File: config.mk
export PLATFORM = asap7
export DESIGN_NAME = layer2_window_fetch
export DESIGN_NICKNAME = d
export VERILOG_FILES = /design/src/rtl/layer2_window_fetch.sv
export SDC_FILE = /design/constraint.sdc
export NUM_CORES = 2
export LEC_CHECK = 0
export BUFFER_PORTS_ARGS = -buffer_cell BUFx3_ASAP7_75t_R
export CORE_AREA = 1 1 45.4 45.6
export CORNER = BC
export CTS_BUF_LIST = BUFx4_ASAP7_75t_R BUFx8_ASAP7_75t_R
export CTS_CLUSTER_SIZE = 30
export DETAILED_ROUTE_END_ITERATION = 6
export DIE_AREA = 0 0 46.4 46.6
export MAX_ROUTING_LAYER = M5
export SLEW_MARGIN = 10
export SYNTH_ARGS = -nofsm -noshare
export SYNTH_HDL_FRONTEND = slang
export SYNTH_SLANG_ARGS = --single-unit
export TNS_END_PERCENT = 10
File: constraint.sdc
# times in ps, capacitances in fF
create_clock -name clk -period 254 [get_ports clk]
set_input_delay 38.1 -clock clk [delete_from_list [all_inputs] [get_ports clk]]
set_output_delay 38.1 -clock clk [all_outputs]
set_load 1 [all_outputs]
File: src/rtl/layer2_window_fetch.sv
// ---------------------------------------------------------------------------
// layer2_window_fetch
//
// Purpose:
//   Gathers 3x3 neighbourhoods from the layer-1 result map through the
//   memory read port and presents one full 9-pixel window per valid/ready
//   handshake. Output positions are walked in raster order over the
//   (MAP_WIDTH-2) x (MAP_WIDTH-2) valid-convolution grid.
//
// Optional feature:
//   LAYER2_WINDOW_REUSE_EN - when defined, a column step inside a row shifts
//   the held window left by one column and fetches only the new right-hand
//   column (slots 2, 5, 8). When undefined, every window is fetched in full.
//
// Ports:
//   clk, rst                   clock, synchronous active-high reset
//   start                      begins a full-map pass (only honoured in IDLE)
//   read_row_addr/col_addr     map coordinate being read (0 when not reading)
//   layer1_result_read_signal  memory read enable
//   layer1_result_output       memory read data, RD_LAT cycles after issue
//   window_data                9 slots, slot k=r*3+c at [k*DATA_W +: DATA_W]
//   window_valid/window_ready  output handshake
//   out_row, out_col           top-left coordinate of the presented window
//   busy                       high outside IDLE
//   done                       one-cycle pulse after the last window
//
// States:
//   IDLE    | waiting for start
//   FETCH   | issuing one read per cycle
//   DRAIN   | reads in flight, waiting for last capture
//   PRESENT | window held until accepted
//   FINISH  | done pulse, then back to IDLE
// ---------------------------------------------------------------------------
module layer2_window_fetch #(
  parameter int MAP_WIDTH = 30,
  parameter int DATA_W    = 128,
  parameter int RD_LAT    = 2
) (
  input  logic                clk,
  input  logic                rst,
  input  logic                start,
  output logic [15:0]         read_row_addr,
  output logic [15:0]         read_col_addr,
  output logic                layer1_result_read_signal,
  input  logic [DATA_W-1:0]   layer1_result_output,
  output logic [9*DATA_W-1:0] window_data,
  output logic                window_valid,
  input  logic                window_ready,
  output logic [15:0]         out_row,
  output logic [15:0]         out_col,
  output logic                busy,
  output logic                done
);

  localparam logic [15:0] LAST_POS = 16'(MAP_WIDTH - 3);
  localparam int          DRAIN_W  = $clog2(RD_LAT + 1);
  localparam logic [DRAIN_W-1:0] DRAIN_LAST = DRAIN_W'(RD_LAT - 1);
  localparam logic [3:0]  LAST_SLOT = 4'd8;

  typedef enum logic [2:0] {
    S_IDLE,
    S_FETCH,
    S_DRAIN,
    S_PRESENT,
    S_FINISH
  } state_t;

  state_t               r_state;
  state_t               w_state_nxt;
  logic [15:0]          r_row;
  logic [15:0]          r_col;
  logic [3:0]           r_slot;
  logic [DRAIN_W-1:0]   r_drain;
  logic [9*DATA_W-1:0]  r_win;
  logic [RD_LAT-1:0]    r_cap_vld;
  logic [3:0]           r_cap_slot [RD_LAT];
`ifdef LAYER2_WINDOW_REUSE_EN
  logic                 r_reuse;
`endif

  logic                 w_rd;
  logic                 w_valid;
  logic                 w_busy;
  logic                 w_done;
  logic                 w_accept;
  logic [3:0]           w_step;

  function automatic logic [15:0] f_row_off(input logic [3:0] k);
    case (k)
      4'd0, 4'd1, 4'd2: f_row_off = 16'd0;
      4'd3, 4'd4, 4'd5: f_row_off = 16'd1;
      default:          f_row_off = 16'd2;
    endcase
  endfunction

  function automatic logic [15:0] f_col_off(input logic [3:0] k);
    case (k)
      4'd0, 4'd3, 4'd6: f_col_off = 16'd0;
      4'd1, 4'd4, 4'd7: f_col_off = 16'd1;
      default:          f_col_off = 16'd2;
    endcase
  endfunction

  // Slot walk: full fetch steps 0..8; a reuse fetch steps 2,5,8.
`ifdef LAYER2_WINDOW_REUSE_EN
  assign w_step = r_reuse ? 4'd3 : 4'd1;
`else
  assign w_step = 4'd1;
`endif

  always_ff @(posedge clk) begin
    if (rst) begin
      r_state <= S_IDLE;
    end else begin
      r_state <= w_state_nxt;
    end
  end

  always_comb begin
    w_state_nxt = r_state;
    w_rd        = 1'b0;
    w_valid     = 1'b0;
    w_busy      = 1'b1;
    w_done      = 1'b0;
    w_accept    = 1'b0;
    case (r_state)
      S_IDLE: begin
        w_busy = 1'b0;
        if (start) w_state_nxt = S_FETCH;
      end
      S_FETCH: begin
        w_rd = 1'b1;
        if (r_slot == LAST_SLOT) w_state_nxt = S_DRAIN;
      end
      S_DRAIN: begin
        // Read enable stays high: the memory gates its output with it.
        w_rd = 1'b1;
        if (r_drain == DRAIN_LAST) w_state_nxt = S_PRESENT;
      end
      S_PRESENT: begin
        w_valid = 1'b1;
        if (window_ready) begin
          w_accept = 1'b1;
          if (r_col == LAST_POS && r_row == LAST_POS) w_state_nxt = S_FINISH;
          else                                        w_state_nxt = S_FETCH;
        end
      end
      S_FINISH: begin
        w_done      = 1'b1;
        w_state_nxt = S_IDLE;
      end
      default: w_state_nxt = S_IDLE;
    endcase
  end

  always_ff @(posedge clk) begin
    if (rst) begin
      r_row     <= '0;
      r_col     <= '0;
      r_slot    <= '0;
      r_drain   <= '0;
      r_win     <= '0;
      r_cap_vld <= '0;
      for (int i = 0; i < RD_LAT; i++) r_cap_slot[i] <= '0;
`ifdef LAYER2_WINDOW_REUSE_EN
      r_reuse   <= 1'b0;
`endif
    end else begin
      // Capture pipeline mirrors the memory latency: the slot issued in
      // cycle t reaches the last stage during cycle t+RD_LAT.
      r_cap_vld[0]  <= (r_state == S_FETCH);
      r_cap_slot[0] <= r_slot;
      for (int i = 1; i < RD_LAT; i++) begin
        r_cap_vld[i]  <= r_cap_vld[i-1];
        r_cap_slot[i] <= r_cap_slot[i-1];
      end
      if (r_cap_vld[RD_LAT-1]) begin
        r_win[int'(r_cap_slot[RD_LAT-1])*DATA_W +: DATA_W] <= layer1_result_output;
      end

      case (r_state)
        S_IDLE: begin
          if (start) begin
            r_row  <= '0;
            r_col  <= '0;
            r_slot <= '0;
`ifdef LAYER2_WINDOW_REUSE_EN
            r_reuse <= 1'b0;
`endif
          end
        end
        S_FETCH: begin
          if (r_slot == LAST_SLOT) begin
            r_slot  <= '0;
            r_drain <= '0;
          end else begin
            r_slot <= r_slot + w_step;
          end
        end
        S_DRAIN: begin
          r_drain <= r_drain + 1'b1;
        end
        S_PRESENT: begin
          if (w_accept) begin
            if (r_col < LAST_POS) begin
              r_col <= r_col + 16'd1;
`ifdef LAYER2_WINDOW_REUSE_EN
              // Pipeline is empty here, so the shift cannot race a capture.
              r_reuse <= 1'b1;
              r_slot  <= 4'd2;
              for (int r = 0; r < 3; r++) begin
                r_win[(r*3+0)*DATA_W +: DATA_W] <= r_win[(r*3+1)*DATA_W +: DATA_W];
                r_win[(r*3+1)*DATA_W +: DATA_W] <= r_win[(r*3+2)*DATA_W +: DATA_W];
              end
`else
              r_slot <= '0;
`endif
            end else if (r_row < LAST_POS) begin
              r_col  <= '0;
              r_row  <= r_row + 16'd1;
              r_slot <= '0;
`ifdef LAYER2_WINDOW_REUSE_EN
              r_reuse <= 1'b0;
`endif
            end
          end
        end
        default: ;
      endcase
    end
  end

  assign read_row_addr             = (r_state == S_FETCH) ? r_row + f_row_off(r_slot) : 16'd0;
  assign read_col_addr             = (r_state == S_FETCH) ? r_col + f_col_off(r_slot) : 16'd0;
  assign layer1_result_read_signal = w_rd;
  assign window_data               = r_win;
  assign window_valid              = w_valid;
  assign out_row                   = r_row;
  assign out_col                   = r_col;
  assign busy                      = w_busy;
  assign done                      = w_done;

endmodule

==> flow_summary_export.csv <==
group,metric,value,unit
floorplan,fp-row-count,164,
timing,setup_repair_after_global_routing_missed_its_margin,"true",
routing,wl_m2,8950,µm
synthesis,synth_cell_types,39,
timing,whs,14.7,ps
global_route,globalRoute.totalOverflow,0,
timing,post-route-period-util,132,%
synthesis,post_synth_xor_area_fraction,0.159,%
routing,antenna_violating_nets_post_route,0,
worst_setup_path,cp_cell_sequence,"BUFx3, BUFx6f, OR3x1, AND3x2, FAx1, INVx1, OR3x1, XNOR2x2, AND2x2, BUFx3",
worst_setup_path,path_type_of_the_worst_setup_path,"register to output port",
worst_setup_path,critical_path.endpoint_type,"output port",
floorplan,dieHeight,46.6,µm
power_and_ir_drop,power.total,15.6,mW
cts,cts.root.buffer_cell,"BUFx8",
finish,drive_above_1_share,50.6,%
placement,place.gp.congestion,0.660,
worst_setup_path,category_of_the_worst_setup_path_launch_point,"register",
synthesis,synth-warning-count,1,
timing,timing_hold_violations_final,0,
finish,layout.cells.most_common,"BUFx3",
worst_setup_path,cp_data_arrival_time,298,ps
worst_setup_path,worst_path_max_delay_cell,"DFFHQNx1",
timing,finalWorstPathRequiredPeriod,336,ps
worst_hold_path,timing.hold.worst.class,"input port to register",
power_and_ir_drop,power_per_cell_area,17200,nW/µm²
floorplan,io_pins,1352,
global_route,first_global_vias,50704,
cts,worstSkewPairLatency,84,ps
cts,cts_tree,"done",
power_and_ir_drop,power.static_leakage,670,nW
job,drv.max_cap_violation_count,0,
placement,port_buffers,1330,
placement,dpl_worst_slack,2.86,ps
cts,clk_pin_slew,12,ps
floorplan,die-area,2160,µm²
routing,drt_first_iter_violations,1657,
cts,clock_tree.htree_level_count,4,
worst_setup_path,max_stage_delay,39,ps
worst_hold_path,hold_path_depth,4,
synthesis,synth_fa_ha_area_share,0.0289,%
floorplan,start_util,36.0,%
routing,post-route-drc-count,0,
worst_setup_path,worst_r2r_path_depth,7,
finish,stdcell_count,7880,
synthesis,synth-compound-area-share,20.4,%
routing,detailedRoute.firstPassIterationCount,5,
global_route,grt_pass1_wl,33400,µm
cts,clkSinkCount,1192,
synthesis,synthesis.instances,5483,
timing,worst_clock_skew,6.29,ps
routing,post_drt_wl_per_cell,3.06,µm
finish,area.growth.synth_to_final,28.4,%
timing,transition_time_at_the_pin_with_the_least_slew_margin,139,ps
worst_setup_path,crit_path_max_fanout,4,
placement,cell_count_after_placement,7033,
worst_setup_path,cp_data_required_time,216,ps
synthesis,yosysSeqAreaShare,49.2,%
synthesis,netlist_area,706,µm²
timing,maximum_clock_rate,2980,MHz
routing,dr_wl_m3,10700,µm
outcome,failed_checks,"negative setup slack",
outcome,outcome,"finished, violations left",
synthesis,synth-simple-area-share,17.7,%
cts,cts-buffers-inserted,142,
synthesis,synth_comb_area_leader,"compound AO/OA/AOI/OAI gates",
timing,finalSetupViolCount,23,
cts,cts-root-to-sink-buffers,3,
routing,detailroute.via_count,58413,
global_route,grt_start_max_net_pins,153,
placement,dp_hpwl,17500,µm
routing,total_wire_length,24100,µm
finish,n_fill_cell,9606,
finish,layout.nets,7498,
synthesis,postSynthRegisterBits,1192,
global_route,track_usage,16.7,%
timing,fin_tns_setup,-1419,ps
finish,mostFrequentLayoutCells,"1484 x BUFx3, 1189 x DFFHQNx1, 1186 x INVx1",
synthesis,avgSynthCellArea,0.129,µm²
routing,vias_per_cell,7.41,
power_and_ir_drop,ir_drop,5620,µV
routing,m4_length,3200,µm
timing,final_number_of_max_transition_violations,0,
floorplan,core,1960,µm²
finish,diodes,0,
floorplan,fp.dieW,46.4,µm
timing,setup_ws,-82.1,ps
timing,slew_headroom,56.5,%
==> Yosys cell counts <==
| cell type | count | area [µm²] |
|---|---|---|
| AND2x2 | 151 | 13.2 |
| AND3x1 | 19 | 1.66 |
| AND3x2 | 1 | 0.102 |
| AND4x1 | 7 | 0.714 |
| AND5x1 | 3 | 0.350 |
| AO211x2 | 1 | 0.233 |
| AO21x1 | 15 | 1.31 |
| AO21x2 | 1 | 0.102 |
| AO221x1 | 3 | 0.437 |
| AO22x1 | 1 | 0.131 |
| AO31x2 | 3 | 0.700 |
| AO32x1 | 3 | 0.350 |
| AOI211x1 | 2 | 0.350 |
| AOI21x1 | 18 | 2.10 |
| AOI221x1 | 1 | 0.204 |
| BUFx12f | 11 | 2.89 |
| BUFx2 | 303 | 22.1 |
| BUFx3 | 115 | 10.1 |
| BUFx4f | 3 | 0.350 |
| BUFx6f | 6 | 0.875 |
| DFFHQNx1 | 1192 | 348 |
| FAx1 | 1 | 0.204 |
| INVx1 | 1189 | 52.0 |
| INVx2 | 4 | 0.233 |
| NAND2x1 | 1160 | 101 |
| NOR2x1 | 22 | 1.92 |
| NOR3x1 | 1 | 0.160 |
| OA211x2 | 1161 | 135 |
| OA21x2 | 13 | 1.33 |
| OA221x2 | 1 | 0.233 |
| OAI21x1 | 8 | 0.933 |
| OAI22x1 | 1 | 0.146 |
| OR2x2 | 15 | 1.31 |
| OR3x1 | 25 | 2.19 |
| OR4x1 | 9 | 0.919 |
| OR4x2 | 1 | 0.117 |
| OR5x1 | 5 | 0.583 |
| TIELOx1 | 1 | 0.0437 |
| XNOR2x2 | 7 | 1.12 |
==> stage by stage <==
step	utilization, %	instance area, µm²
2_1_floorplan	-	707
3_3_place_gp	42.0	825
3_5_place_dp	42.0	825
4_1_cts	46.2	907
5_1_grt	46.2	907
6_report	46.2	907
==> flip-flops by register name (all words and copies together), names as in the netlist <==
signal and cells:
out_row 16, r_slot 4, window_data 1152, out_col 5, r_cap_vld 2, r_cap_slot 8, r_state 3, r_drain 2
==> what timing repair did <==
item	in CTS	in global routing
hold buffers	594	0
gates resized for setup	19	1
pin swaps	12	4
endpoints found under the setup margin	26	44
cloned	1	0
hold endpoints to repair	1175	0
setup buffers	4	0
==> power breakdown <==
part | leakage [nW] | total (mW) | switching (mW) | internal, mW
logic | 441 | 1.84 | 0.967 | 0.874
clock network | 32.1 | 6.30 | 2.67 | 3.63
registers | 197 | 7.49 | 0.122 | 7.37
total | 670 | 15.6 | 3.76 | 11.9
==> routing by layer <==
metal  track usage, %  vias to the layer above  share of wire (%)
M2               29.3                    31394                 37
M3               24.1                     4711                 44
M4               5.54                     1127                 13
M1                  -                    21181                  -
M7                  -                        -                  0
M6                  -                        0                  0
M5               4.12                        0                5.5
==> path summary, 6_finish.rpt <==
check,from,endpoint,slack [ps]
setup / recovery,r_slot[1]$_SDFFE_PP0P_,read_col_addr[4],-82
setup reg to reg,r_cap_slot[0][6]$_SDFF_PP0_,window_data[1114]$_SDFFE_PP0P_,0.8
hold reg to reg,r_cap_slot[0][1]$_SDFF_PP0_,r_cap_slot[0][5]$_SDFF_PP0_,32
hold / removal,layer1_result_output[66],window_data[1090]$_SDFFE_PP0P_,15
==> cells by family (layout without fill, tap and decap cells) <==
family	count (synthesis)	count (layout)
XOR/XNOR	7	7
flip-flops	1192	1192
AND/OR/NAND/NOR	1419	1419
buffers and inverters	1631	3597
adder cells (fa/ha/maj)	1	1
AO/OA/AOI/OAI	1232	1232
other	1	21
==> worst max-delay path, delay by kind of cell (launching register included) <==
family,cells,cell delay (ps)
adders and majority gates,1,24
and+or+nand+nor,4,73
xor gates and xnor gates,1,22
DFF,1,39
buffers and inverters,4,55
==> layout make-up <==
type | count | area [µm²] | share of cell area [%]
clock buffer | 224 | 36.0 | 3.97
clock inverter | 24 | 2.08 | 0.230
inverter | 1193 | 52.3 | 5.77
multi-input combinational | 2659 | 271 | 29.9
sequential | 1192 | 348 | 38.3
tap | 411 | 12.0 | 1.32
tie | 21 | 0.919 | 0.101
timing repair buffer | 2156 | 185 | 20.4
(Power assumes the default switching activity.)
